<file path="src/rtl/alu_pkg.sv">
// Shared types and constants for the ALU issue unit.
// Optional divide/modulus-by-zero trapping is enabled by ALU_ISSUE_DIVZERO_CHECK_EN.
package alu_pkg;

    localparam int OPERAND_W = 4;
    localparam int RESULT_W  = 8;
    localparam int CMD_W     = 3 * OPERAND_W;

    localparam logic [OPERAND_W-1:0] OP_ADD = 4'b0000;
    localparam logic [OPERAND_W-1:0] OP_SUB = 4'b0001;
    localparam logic [OPERAND_W-1:0] OP_AND = 4'b0010;
    localparam logic [OPERAND_W-1:0] OP_OR  = 4'b0011;
    localparam logic [OPERAND_W-1:0] OP_XOR = 4'b0100;
    localparam logic [OPERAND_W-1:0] OP_NOT = 4'b0101;
    localparam logic [OPERAND_W-1:0] OP_SHL = 4'b0110;
    localparam logic [OPERAND_W-1:0] OP_SHR = 4'b0111;
    localparam logic [OPERAND_W-1:0] OP_MUL = 4'b1000;
    localparam logic [OPERAND_W-1:0] OP_DIV = 4'b1001;
    localparam logic [OPERAND_W-1:0] OP_MOD = 4'b1010;
    localparam logic [OPERAND_W-1:0] OP_LT  = 4'b1011;
    localparam logic [OPERAND_W-1:0] OP_EQ  = 4'b1100;

    typedef enum logic [1:0] {
        IDLE  = 2'd0,
        DRIVE = 2'd1,
        RESP  = 2'd2
    } state_t;

    typedef struct packed {
        logic [OPERAND_W-1:0] sel;
        logic [OPERAND_W-1:0] a;
        logic [OPERAND_W-1:0] b;
    } cmd_t;

    function automatic logic is_div_op(input logic [OPERAND_W-1:0] sel);
        return (sel == OP_DIV) || (sel == OP_MOD);
    endfunction

endpackage

</file>
<file path="src/rtl/alu_cmd_fifo.sv">
// Command FIFO for the ALU issue unit; DEPTH must be a power of two.
module alu_cmd_fifo #(
    parameter int DEPTH = 4,
    parameter int WIDTH = 12
) (
    input  logic             clk,
    input  logic             rst,
    input  logic             push,
    input  logic             pop,
    input  logic [WIDTH-1:0] din,
    output logic [WIDTH-1:0] head,
    output logic             full,
    output logic             empty
);

    localparam int PW = $clog2(DEPTH);
    localparam int CW = $clog2(DEPTH + 1);

    logic [WIDTH-1:0] mem_q [DEPTH];
    logic [WIDTH-1:0] mem_d [DEPTH];
    logic [PW-1:0]    wr_ptr_q, wr_ptr_d;
    logic [PW-1:0]    rd_ptr_q, rd_ptr_d;
    logic [CW-1:0]    count_q, count_d;
    logic             do_push, do_pop;

    assign full    = (count_q == CW'(DEPTH));
    assign empty   = (count_q == '0);
    assign head    = mem_q[rd_ptr_q];
    assign do_push = push && !full;
    assign do_pop  = pop && !empty;

    always_comb begin
        mem_d    = mem_q;
        wr_ptr_d = wr_ptr_q;
        rd_ptr_d = rd_ptr_q;
        count_d  = count_q;
        if (do_push) begin
            mem_d[wr_ptr_q] = din;
            wr_ptr_d        = (wr_ptr_q == PW'(DEPTH - 1)) ? '0 : wr_ptr_q + 1'b1;
        end
        if (do_pop) begin
            rd_ptr_d = (rd_ptr_q == PW'(DEPTH - 1)) ? '0 : rd_ptr_q + 1'b1;
        end
        case ({do_push, do_pop})
            2'b10:   count_d = count_q + 1'b1;
            2'b01:   count_d = count_q - 1'b1;
            default: count_d = count_q;
        endcase
    end

    always_ff @(posedge clk) begin
        mem_q <= mem_d;
        if (rst) begin
            wr_ptr_q <= '0;
            rd_ptr_q <= '0;
            count_q  <= '0;
        end else begin
            wr_ptr_q <= wr_ptr_d;
            rd_ptr_q <= rd_ptr_d;
            count_q  <= count_d;
        end
    end

endmodule

</file>
<file path="src/rtl/alu_issue_unit.sv">
// Queues ALU commands, issues them to an external ALU and holds each response until accepted.
// Define ALU_ISSUE_DIVZERO_CHECK_EN to trap divide/modulus by zero into rsp_err.
//
// state | meaning
// IDLE  | no command in flight, waiting for FIFO data
// DRIVE | operands on the ALU bus, result captured at the end of this cycle
// RESP  | response held until rsp_ready
module alu_issue_unit
    import alu_pkg::*;
#(
    parameter int FIFO_DEPTH = 4
) (
    input  logic                 clk,
    input  logic                 rst,
    input  logic                 cmd_valid,
    output logic                 cmd_ready,
    input  logic [OPERAND_W-1:0] cmd_a,
    input  logic [OPERAND_W-1:0] cmd_b,
    input  logic [OPERAND_W-1:0] cmd_sel,
    output logic [OPERAND_W-1:0] alu_a,
    output logic [OPERAND_W-1:0] alu_b,
    output logic [OPERAND_W-1:0] alu_sel,
    input  logic [RESULT_W-1:0]  alu_out,
    input  logic                 alu_carry,
    output logic                 rsp_valid,
    input  logic                 rsp_ready,
    output logic [RESULT_W-1:0]  rsp_data,
    output logic                 rsp_carry,
    output logic                 rsp_err
);

    state_t               state_q, state_d;
    logic [OPERAND_W-1:0] alu_a_q, alu_a_d, alu_b_q, alu_b_d, alu_sel_q, alu_sel_d;
    logic [RESULT_W-1:0]  rsp_data_q, rsp_data_d;
    logic                 rsp_valid_q, rsp_valid_d;
    logic                 rsp_carry_q, rsp_carry_d;
    logic                 rsp_err_q, rsp_err_d;
    logic                 fifo_full, fifo_empty, fifo_pop;
    logic [CMD_W-1:0]     fifo_head;
    cmd_t                 head_cmd;

    assign cmd_ready = !fifo_full && !rst;
    assign head_cmd  = cmd_t'(fifo_head);

    alu_cmd_fifo #(
        .DEPTH (FIFO_DEPTH),
        .WIDTH (CMD_W)
    ) u_fifo (
        .clk   (clk),
        .rst   (rst),
        .push  (cmd_valid && cmd_ready),
        .pop   (fifo_pop),
        .din   ({cmd_sel, cmd_a, cmd_b}),
        .head  (fifo_head),
        .full  (fifo_full),
        .empty (fifo_empty)
    );

    always_comb begin
        state_d     = state_q;
        alu_a_d     = alu_a_q;
        alu_b_d     = alu_b_q;
        alu_sel_d   = alu_sel_q;
        rsp_valid_d = rsp_valid_q;
        rsp_data_d  = rsp_data_q;
        rsp_carry_d = rsp_carry_q;
        rsp_err_d   = rsp_err_q;
        fifo_pop    = 1'b0;
        case (state_q)
            IDLE: begin
                if (!fifo_empty) begin
                    fifo_pop  = 1'b1;
                    alu_a_d   = head_cmd.a;
                    alu_b_d   = head_cmd.b;
                    alu_sel_d = head_cmd.sel;
                    state_d   = DRIVE;
                end
            end
            DRIVE: begin
                rsp_valid_d = 1'b1;
                rsp_data_d  = alu_out;
                rsp_carry_d = alu_carry;
                rsp_err_d   = 1'b0;
`ifdef ALU_ISSUE_DIVZERO_CHECK_EN
                if (is_div_op(alu_sel_q) && (alu_b_q == '0)) begin
                    rsp_data_d  = '0;
                    rsp_carry_d = 1'b0;
                    rsp_err_d   = 1'b1;
                end
`endif
                state_d = RESP;
            end
            RESP: begin
                if (rsp_ready) begin
                    rsp_valid_d = 1'b0;
                    if (!fifo_empty) begin
                        fifo_pop  = 1'b1;
                        alu_a_d   = head_cmd.a;
                        alu_b_d   = head_cmd.b;
                        alu_sel_d = head_cmd.sel;
                        state_d   = DRIVE;
                    end else begin
                        state_d = IDLE;
                    end
                end
            end
            default: state_d = IDLE;
        endcase
    end

    always_ff @(posedge clk) begin
        if (rst) begin
            state_q     <= IDLE;
            alu_a_q     <= '0;
            alu_b_q     <= '0;
            alu_sel_q   <= '0;
            rsp_valid_q <= 1'b0;
            rsp_data_q  <= '0;
            rsp_carry_q <= 1'b0;
            rsp_err_q   <= 1'b0;
        end else begin
            state_q     <= state_d;
            alu_a_q     <= alu_a_d;
            alu_b_q     <= alu_b_d;
            alu_sel_q   <= alu_sel_d;
            rsp_valid_q <= rsp_valid_d;
            rsp_data_q  <= rsp_data_d;
            rsp_carry_q <= rsp_carry_d;
            rsp_err_q   <= rsp_err_d;
        end
    end

    assign alu_a     = alu_a_q;
    assign alu_b     = alu_b_q;
    assign alu_sel   = alu_sel_q;
    assign rsp_valid = rsp_valid_q;
    assign rsp_data  = rsp_data_q;
    assign rsp_carry = rsp_carry_q;
`ifdef ALU_ISSUE_DIVZERO_CHECK_EN
    assign rsp_err   = rsp_err_q;
`else
    assign rsp_err   = 1'b0;
`endif

endmodule
</file>
<file path="config.mk">
export PLATFORM = ihp-sg13g2
export DESIGN_NAME = alu_issue_unit
export DESIGN_NICKNAME = d
export VERILOG_FILES = /design/src/rtl/alu_pkg.sv /design/src/rtl/alu_cmd_fifo.sv /design/src/rtl/alu_issue_unit.sv
export SDC_FILE = /design/constraint.sdc
export NUM_CORES = 1
export LEC_CHECK = 0
export BUFFER_PORTS_ARGS = -buffer_cell sg13g2_buf_2
export CAP_MARGIN = 5
export CORE_MARGIN = 22
export CORE_UTILIZATION = 30
export DETAILED_ROUTE_END_ITERATION = 12
export HOLD_SLACK_MARGIN = 0.1
export SYNTH_ARGS = -nofsm -noshare
export SYNTH_HDL_FRONTEND = slang
export SYNTH_SLANG_ARGS = --single-unit
</file>
<file path="constraint.sdc">
create_clock -name clk -period 1.2 [get_ports clk]
set_input_delay 0.12 -clock clk [delete_from_list [all_inputs] [get_ports clk]]
set_output_delay 0.12 -clock clk [all_outputs]
set_load 0.01 [all_outputs]
</file>
# ---- Word-level counts from Yosys, hierarchy flattened
# Cells that the tools add are included.
dict set report word_totals {
  register_bits 79
  in_bits 25
}
dict set report classes {
  addsub 4
  magnitude_cmp 3
  eq_ne 9
  muxes 27
  bitwise 2
  reduce_logical 16
}
# cell n
set ops {}
lappend ops {{48-bit bitwise mux} 1}
lappend ops {{12-bit 2-to-1 mux} 3}
lappend ops {{12-bit binary-select mux with 2-bit select} 1}
lappend ops {{12-bit demux with 2-bit select} 1}
lappend ops {{4-bit 2-to-1 mux} 6}
lappend ops {{4-bit one-hot mux with 2 select lines} 3}
lappend ops {{2-bit equality test, second input constant} 4}
lappend ops {{2-bit 2-to-1 mux} 4}
lappend ops {{3-bit >= comparator, second input constant} 2}
lappend ops {{2-bit NOT with 3-bit output} 2}
lappend ops {{2-bit one-hot mux with 3 select lines} 1}
lappend ops {{3-bit one-hot mux with 2 select lines} 1}
lappend ops {{2-bit AND reduction} 3}
lappend ops {{2-bit nonzero test} 3}
lappend ops {{1-bit logical AND} 5}
lappend ops {{2-bit by 1-bit adder with 2-bit output, second input constant} 2}
lappend ops {{2-bit by 1-bit equality test with 1-bit output, second input constant} 2}
lappend ops {{1-bit 2-to-1 mux} 4}
lappend ops {{2-bit != test, second input constant} 2}
lappend ops {{1-bit one-hot mux with 2 select lines} 2}
lappend ops {{3-bit by 1-bit adder with 3-bit output, second input constant} 1}
lappend ops {{3-bit equality test, second input constant} 1}
lappend ops {{1-bit logical NOT} 3}
lappend ops {{3-bit logical NOT} 1}
lappend ops {{3 further kinds} 3}

# ---- Longest topological paths before layout
# Gate-level depths: netlist of the first run.
dict set report depth {
  ltp_word 7
  depth_mapped 7
  mapped_depth_nobuf 4
}

# ---- By module
# Synthesis of the first run repeated with hierarchy kept, for this count alone.
dict set report hier_totals {
  cells_unflattened 278
  area_unflattened_um2 6693.3
}
# mod n_inst cells_each area_each_um2 seq_area_each_um2
set modules_own_cells {}
lappend modules_own_cells {alu_cmd_fifo 1 168 4655.8 2694.4}
lappend modules_own_cells {alu_issue_unit 1 110 2037.6 1175.7}

# ---- Least setup slack after synthesis of the first run
# Ideal clock, no wire load.
dict set report synth_timing {
  path_kind {reg2reg}
  from {reg u_fifo.count_q[0]}
  to {reg u_fifo.mem_q[10] (netlist bit)}
  t_arrival_ns 1.034
  required_ns 1.078
  setup_slack_ns 0.045
  stages_incl_launch_ff 6
  path_buffers 1
  synth_period_minus_slack_ns 1.155
  cell_sequence {dfrbpq_1 -> nand2b_2 -> o21ai_1 -> or3_2 -> buf_8 -> mux2_1}
}
dict set report synth_between {
  elab_chain_cells 5
}
# element line
set synth_rtl {}
lappend synth_rtl {{from (decl)} alu_cmd_fifo.sv:23} ;# logic [CW-1:0] count_q, count_d;
lappend synth_rtl {{from (signal assigned)} alu_cmd_fifo.sv:60} ;# count_q <= count_d;
lappend synth_rtl {{3-bit equality test (*)} alu_cmd_fifo.sv:26} ;# assign full = (count_q == CW'(DEPTH));
lappend synth_rtl {{1-bit logical NOT (*)} {alu_cmd_fifo.sv:29, alu_issue_unit.sv:42}}
lappend synth_rtl {{1-bit logical AND} alu_issue_unit.sv:42} ;# assign cmd_ready = !fifo_full && !rst;
lappend synth_rtl {{1-bit logical AND} alu_issue_unit.sv:51} ;# .push (cmd_valid && cmd_ready),
lappend synth_rtl {{1-bit logical AND (*)} alu_cmd_fifo.sv:29} ;# assign do_push = push && !full;
lappend synth_rtl {{to (signal assigned)} alu_cmd_fifo.sv:52} ;# mem_q <= mem_d;
lappend synth_rtl {{to (decl)} alu_cmd_fifo.sv:19} ;# logic [WIDTH-1:0] mem_q [DEPTH];
# Every way passes the cells marked *; elsewhere a longest branch is shown, timed or not.
# A chain may end at the register's enable or synchronous reset.

# ---- Worst setup path after layout of the first run
dict set report layout_timing {
  from {in rst}
  to {reg u_fifo.mem_q[6] (netlist bit)}
}
dict set report layout_between {
  elab_chain_cells 4
}
# element line
set layout_rtl {}
lappend layout_rtl {{from (decl)} alu_issue_unit.sv:14} ;# input logic rst,
lappend layout_rtl {{1-bit logical NOT} alu_issue_unit.sv:42}
lappend layout_rtl {{1-bit logical AND} alu_issue_unit.sv:42}
lappend layout_rtl {{1-bit logical AND} alu_issue_unit.sv:51}
lappend layout_rtl {{1-bit logical AND} alu_cmd_fifo.sv:29}
# Every way passes these cells.

==> implementation parameters, run 1 <==
Parameter                              Value

Clocking
  Postcts setup bufs ... 0
  TritonCTS buffer count ... 17
  Clk Latency, worst-skew pair ... 290 ps
  CTS tree ... built
  CTS Buffer Depth ... 2
  Deepest level of the CTS H-tree ... 4
  Clock input transition at the sequential cells of the worst setup and hold paths ... approximately 30 ps
  Master cell of the clock root buffer ... sg13g2_buf_8
  Clk sinks ... between 70 and 80

Detailed routing
  Final antenna-violating net count ... 0
  WL/cell ... 24.81 um
  Vias ... approximately 2500
  Detailed-route wire length ... 11490 um
  Count of TritonRoute iterations in the first routing pass ... 4
  Initial DRC Count ... ~130
  Remaining routing DRC violations ... 0
  Vias/cell ... ~5.3

Timing
  Total negative slack for setup checks ... 0 ps
  Worst-case setup margin in the final layout ... ~40 ps
  Transition time at the pin with the least slew margin ... ~230 ps
  Unrepaired setup endpoints after global routing ... no
  Maximum operating frequency ... 0.8620 GHz
  Tightest hold margin ... 125.3 ps
  Setup-failing EPs final ... 0
  Layout Skew ... 3.745 ps
  Final min period ... 1160 ps
  Max-fanout violation count ... 1
  Number of hold violations in the final report ... 0
  Final Cycle Share ... 0.9667
  Count of final max-slew check failures ... 0
  Headroom to the max-slew limit ... 0.9082

Die
  TAP cells ... 0
  Die height ... 191.6 um
  Initial Utilization ... 0.3088
  Die area ... about 37000 um2
  Std cell rows ... 38
  Core outline area ... 21170 um2
  Die X-Extent ... 191.6 um
  Top-level port count ... 49

Min path
  Tightest Hold Check Type ... in -> reg

Layout
  Fraction of final layout cells with drive strength greater than 1 ... 0.1901
  Post-layout util ... 0.4127
  Commonest cells after routing, fill and taps aside ... sg13g2_dfrbpq_1, sg13g2_tiehi, sg13g2_buf_2
  Final instance count without filler cells ... 463
  Inserted Diodes ... 0
  Area growth, synth to finish ... 33.61%
  Nets@finish ... approximately 490

Placed design
  Quantity of I/O buffers inserted on ports ... between 40 and 50
  Global placer's final weighted congestion ... around 0.5
  Dpl hpwl ... 8724 um
  Post-placement cell count ... approximately 420
  Worst slack at placement ... roughly 57 ps

Critical path
  WS Path Type ... in -> reg
  CP most frequent cell ... sg13g2_buf_2
  Slowest Stage Delay on Critical Path ... 360 ps
  Worst Path Required ... 1370 ps
  Crit Path Max Fanout ... 8
  Nature of the critical path endpoint ... register
  Cell breakdown of the critical path ... dlygate4sd3_1 > buf_2 > inv_1 > nand2_1 > or3_2 > buf_2 > mux2_1
  Cell with the biggest individual delay on the critical path ... sg13g2_dlygate4sd3_1
  Data arrival time of the critical path ... between 1000 and 1500 ps
  Startpoint types ... input pin

Power
  Comb pwr share ... 0.109
  Sw Ratio ... 0.1641
  Internal Pwr Total ... 6686 uW
  Power Dens Cells ... 915.9 nW/um2
  Flop pwr share ... 0.540
  Total leakage power ... ~0.84 uW
  Share of total power in the clock network ... 0.351
  Worst ir drop on vdd ... roughly 16 mV
  Net switching power figure ... approximately 1300 uW

Global route
  Largest net degree at the start of global routing ... 17
  Antenna violations before repair ... 0
  First-pass GRT wire length ... around 18000 um
  GRT Resource Usage Total ... 0.04312
  Vias in the first global route ... between 2000 and 3000
  Total overflow reported by the global router ... 0

Synth
  Synth Instances ... roughly 290
  Top FF cell, synth ... sg13g2_dfrbpq_1
  Yosys reg bits ... 79
  Post-Synthesis Mean Instance Area ... 22.94 um2
  Sequential-to-total area share from yosys stat ... 0.5920
  Netlist area before placement ... about 6500 um2
  Synthesis Warnings ... 1
  Count of cell types in the netlist ... 33

Status
  Result of the run ... finished with violations
  Failing checks ... max-fanout violations

Run
  Maxcap violations ... 0
-- critical path, delay by kind of cell --
family / cells / cell delay [ps]
simple gates: 2 / 340
buf+inv: 4 / 710
mux: 1 / 160
-- Yosys cell counts, drive strengths merged (3+ instances only) --
cell type / count / share of area
a21oi: 29 / 0.040
buf: 19 / 0.031
dfrbpq: 79 / 0.59
inv: 5 / 0.0042
mux2: 48 / 0.13
mux4: 12 / 0.070
nand2: 47 / 0.052
nand2b: 3 / 0.0050
nor2: 6 / 0.0067
nor2b: 5 / 0.0075
nor3: 8 / 0.012
o21ai: 5 / 0.0069
or3: 6 / 0.012
-- power groups by stage --
stage / sequential, uW / clock, uW / combinational, uW
3_5_place_dp: 4360 / 0 / 826
3_3_place_gp: 4340 / 0 / 813
2_1_floorplan: 4300 / 0 / 600
5_1_grt: 4360 / 2960 / 949
4_1_cts: 4330 / 2860 / 878
6_report: 4320 / 2810 / 869
-- cell type report --
class / count / area (um2)
Tie cell: 80 / 580.6
Multi-Input combinational cell: 180 / 2420
Timing Repair Buffer: 101 / 1081
Sequential cell: 79 / 3870
Clock inverter: 1 / 5.443
Inverter: 5 / 27.22
Clock buffer: 17 / 749.3
Fill cell: 1261 / 12430
-- stage by stage --
step                instance area (um2)  total power, uW
global placement                   7602             5158
floorplan                          7103             4902
global route                       8735             8266
finish                             8735             8000
detailed placement                 7602             5182
CTS                                8733             8068
-- worst paths after layout --
path,start,endpoint,slack (ps),cells after the start
max,rst,u_fifo.mem_q[6],40,7
min,cmd_valid,u_fifo.count_q[0],130,3
max reg2reg,u_fifo.count_q[0],u_fifo.mem_q[39],70,6
min reg2reg,rsp_data[4],rsp_data[4],290,2
-- per-layer routing --
metal | wire, um | part of all wire | up-vias | GRT usage
Metal5 | 0 | 0 | - | 0
Metal4 | 162 | 0.014 | 0 | 0
Metal3 | 5137 | 0.45 | 23 | 0.07226
Metal2 | 6190 | 0.54 | 1100 | 0.1036
Metal1 | - | - | 1352 | -
-- flip-flops by register name, summed over array words and instances (netlist names), 2 cells and up --
signal,flops
alu_a,4
state_q,2
u_fifo.wr_ptr_q,2
u_fifo.count_q,3
u_fifo.rd_ptr_q,2
u_fifo.mem_q,48
alu_sel,4
rsp_data,8
alu_b,4
-- logic make-up (layout without fill, tap and decap cells) --
logic type | Yosys count | in the layout | share of synthesized area
AOI/OAI and AO/OA | 36 | 36 | 0.05162
muxes | 60 | 60 | 0.2037
and+or+nand+nor | 82 | 82 | 0.1105
DFF | 79 | 79 | 0.5920
buffers and inverters | 24 | 124 | 0.03553
other | 2 | 80 | 0.002220
xor gates and xnor gates | 2 | 2 | 0.004441
-- what timing repair did --
action | in CTS | in global routing
resized for setup | 0 | 1
endpoints found under the hold margin | 60 | 0
endpoints found under the setup margin | 0 | 6
hold buffers | 23 | 0
Power figures use the tool's default switching activity.
==> inputs of run 2 (changes only) <==
clock period = 1.3 ns   (was 1.2 ns; I/O delays follow)
==> run 2 against run 1 <==
Against the previous run:
- the flow still finishes with violations (max-fanout violations)
- worst setup slack gained 53 ps
- global-route usage is 0.099 points higher
- sequential cell count unchanged
- power decreased by 7.5%
- clock power is 7.1% lower
- sequential power fell by 7.6%
- routed wire length increased by 0.27%
- core utilization down 0.094 points
- critical path depth is the same
- die area unchanged
- worst hold slack improved by 21 ps
- non-clock buffer count down 3
==> implementation parameters, run 2 (same netlist as run 1, synthesis figures left out) <==
Parameter                              Value

Status
  Result of the run ... finished with violations (unchanged)
  Failing checks ... max-fanout violations (unchanged)

Clocking
  Deepest level of the CTS H-tree ... 4 (unchanged)
  Master cell of the clock root buffer ... sg13g2_buf_8 (unchanged)
  CTS tree ... built (unchanged)
  CTS Buffer Depth ... 2 (unchanged)
  Clk Latency, worst-skew pair ... 300 ps (was 290 ps)
  Clk sinks ... 79 (unchanged)
  TritonCTS buffer count ... 17 (unchanged)
  Clock input transition at the sequential cells of the worst setup and hold paths ... 30 ps (about the same)

Die
  Std cell rows ... 38 (unchanged)
  Die area ... 36720 um2 (unchanged)
  Initial Utilization ... 0.3088 (unchanged)
  Top-level port count ... 49 (unchanged)
  TAP cells ... 0 (unchanged)
  Core outline area ... 21170 um2 (unchanged)
  Die height ... 191.6 um (unchanged)
  Die X-Extent ... 191.6 um (unchanged)

Timing
  Layout Skew ... 7.276 ps (was 3.745 ps)
  Total negative slack for setup checks ... 0 ps (unchanged)
  Final Cycle Share ... 0.9285
  Headroom to the max-slew limit ... 0.9078 (was 0.9082)
  Count of final max-slew check failures ... 0 (unchanged)
  Max-fanout violation count ... 1 (unchanged)
  Transition time at the pin with the least slew margin ... 231.2 ps (was 230.3 ps)
  Final min period ... between 1000 and 1500 ps
  Unrepaired setup endpoints after global routing ... no (unchanged)
  Setup-failing EPs final ... 0 (unchanged)
  Tightest hold margin ... 146.3 ps (was 125.3 ps)
  Maximum operating frequency ... around 0.83 GHz
  Number of hold violations in the final report ... 0 (unchanged)

Detailed routing
  Detailed-route wire length ... 11520 um (was 11490 um)
  Count of TritonRoute iterations in the first routing pass ... 4 (unchanged)
  WL/cell ... 25.04 um (was 24.81 um)
  Detailed-routed wire length on Metal4 ... 35 um (was 162 um)
  Metal3 wire length ... 5017 um (was 5137 um)
  Vias ... 2463 (was 2475)
  Remaining routing DRC violations ... 0 (unchanged)
  Vias/cell ... 5.354 (was 5.346)
  Routed length on Metal2 ... 6467 um (was 6190 um)
  Final antenna-violating net count ... 0 (unchanged)
  Initial DRC Count ... 79 (was 131)

Critical path
  Data arrival time of the critical path ... 1380 ps (was 1330 ps)
  FF-to-FF Start ... u_fifo.count_q[2] (was u_fifo.count_q[0])
  Worst Path Required ... 1470 ps (was 1370 ps)
  Nature of the critical path endpoint ... register (unchanged)
  WS Path Type ... in -> reg (unchanged)
  CP startpoint ... rst (unchanged)
  Crit Path Max Fanout ... 8 (unchanged)
  Cell with the biggest individual delay on the critical path ... sg13g2_dlygate4sd3_1 (unchanged)
  CP Buf/Inv Count ... 4 (unchanged)
  Slowest Stage Delay on Critical Path ... 360 ps (about the same)
  Category of cells accounting for the largest share of critical-path delay ... buffers and inverters (unchanged)
  Startpoint types ... input pin (unchanged)
  Cell breakdown of the critical path ... dlygate4sd3_1 > buf_2 > inv_1 > nand2_1 > or3_2 > buf_8 > mux2_1 (was dlygate4sd3_1 > buf_2 > inv_1 > nand2_1 > or3_2 > buf_2 > mux2_1)

Placed design
  Quantity of I/O buffers inserted on ports ... 47 (unchanged)
  Global placer's final weighted congestion ... 0.4938 (was 0.4959)
  Dpl hpwl ... 8881 um (was 8724 um)

Min path
  Source of the worst hold timing path ... cmd_valid (unchanged)
  Tightest Hold Check Type ... in -> reg (unchanged)

Run
  Maxcap violations ... 0 (unchanged)

Layout
  Area growth, synth to finish ... 33.31% (was 33.61%)
  Nets@finish ... 486 (was 489)
  Commonest cells after routing, fill and taps aside ... sg13g2_dfrbpq_1, sg13g2_tiehi, sg13g2_buf_2 (unchanged)
  Reg with most FFs ... u_fifo.mem_q (unchanged)
  Inserted Diodes ... 0 (unchanged)
  Fraction of final layout cells with drive strength greater than 1 ... 0.1761 (was 0.1901)
  Largest register FFs ... 48 (unchanged)
  Fill cell instance count of the final layout ... 1240 (was 1261)

Global route
  Total overflow reported by the global router ... 0 (unchanged)
  Largest net degree at the start of global routing ... 17 (unchanged)
  GRT Resource Usage Total ... 0.04411 (was 0.04312)
  First-pass GRT wire length ... 17830 um (was 17570 um)
  Vias in the first global route ... 2662 (was 2692)
  Antenna violations before repair ... 0 (unchanged)

Power
  Total leakage power ... 0.8417 uW (was 0.8379 uW)
  Power Dens Cells ... 849.1 nW/um2 (was 915.9 nW/um2)
  Worst ir drop on vdd ... 16.96 mV (was 16.37 mV)
  Final total power ... 7399 uW (was 8000 uW)
## run 2: worst paths after layout
kind	endpoint	slack, ps	cells past startpoint
min reg2reg	alu_a[3]	300	2
min	u_fifo.count_q[0]	150	3
max	u_fifo.mem_q[8]	90	7
max reg2reg	u_fifo.mem_q[8]	110	5
## run 2: timing repair
| action | 4_1_cts | 5_1_grt |
|---|---|---|
| resized for setup | 0 | 2 |
| setup buffers | 0 | 1 |
| hold buffers | 23 | 0 |
| endpoints found under the setup margin | 0 | 13 |
| endpoints found under the hold margin | 61 | 0 |
## run 2: stage by stage
step / area (um2) / utilization / setup WS, ps / std cells
floorplan: 7103 / - / 144.6 / 363
global placement: 7573 / 0.3578 / 116.5 / 418
detailed placement: 7573 / 0.3578 / 79.75 / 418
CTS: 8704 / 0.4112 / 82.17 / 459
global route: 8715 / 0.4117 / 9.241 / 460
finish: 8715 / 0.4117 / 93.01 / 460
## run 2: layout make-up
type | instances | area [um2] | area share
sequential | 79 | 3870 | 0.4441
inverter | 5 | 27.22 | 0.003123
multi-input combinational | 180 | 2420 | 0.2777
clock inverter | 1 | 5.443 | 0.0006246
timing repair buffer | 98 | 1061 | 0.1218
tie | 80 | 580.6 | 0.06663
clock buffer | 17 | 749.3 | 0.08599
## run 2: tightest hold or removal path, cell delays in order
cell,delay [ps]
sg13g2_buf_2,100
sg13g2_a21oi_1,90
sg13g2_o21ai_1,80
## run 2: routing by layer
metal	GRT usage	part of all wire
Metal2	0.1109	0.56
Metal3	0.07018	0.44
Metal4	0	0.0030
Metal5	0	0
## run 2: where the power goes
part	internal, uW	total, uW	switching [uW]
Combinational	491	797	306
Clock	1840	2610	773
Sequential	3840	3990	149
Total	6170	7400	1230
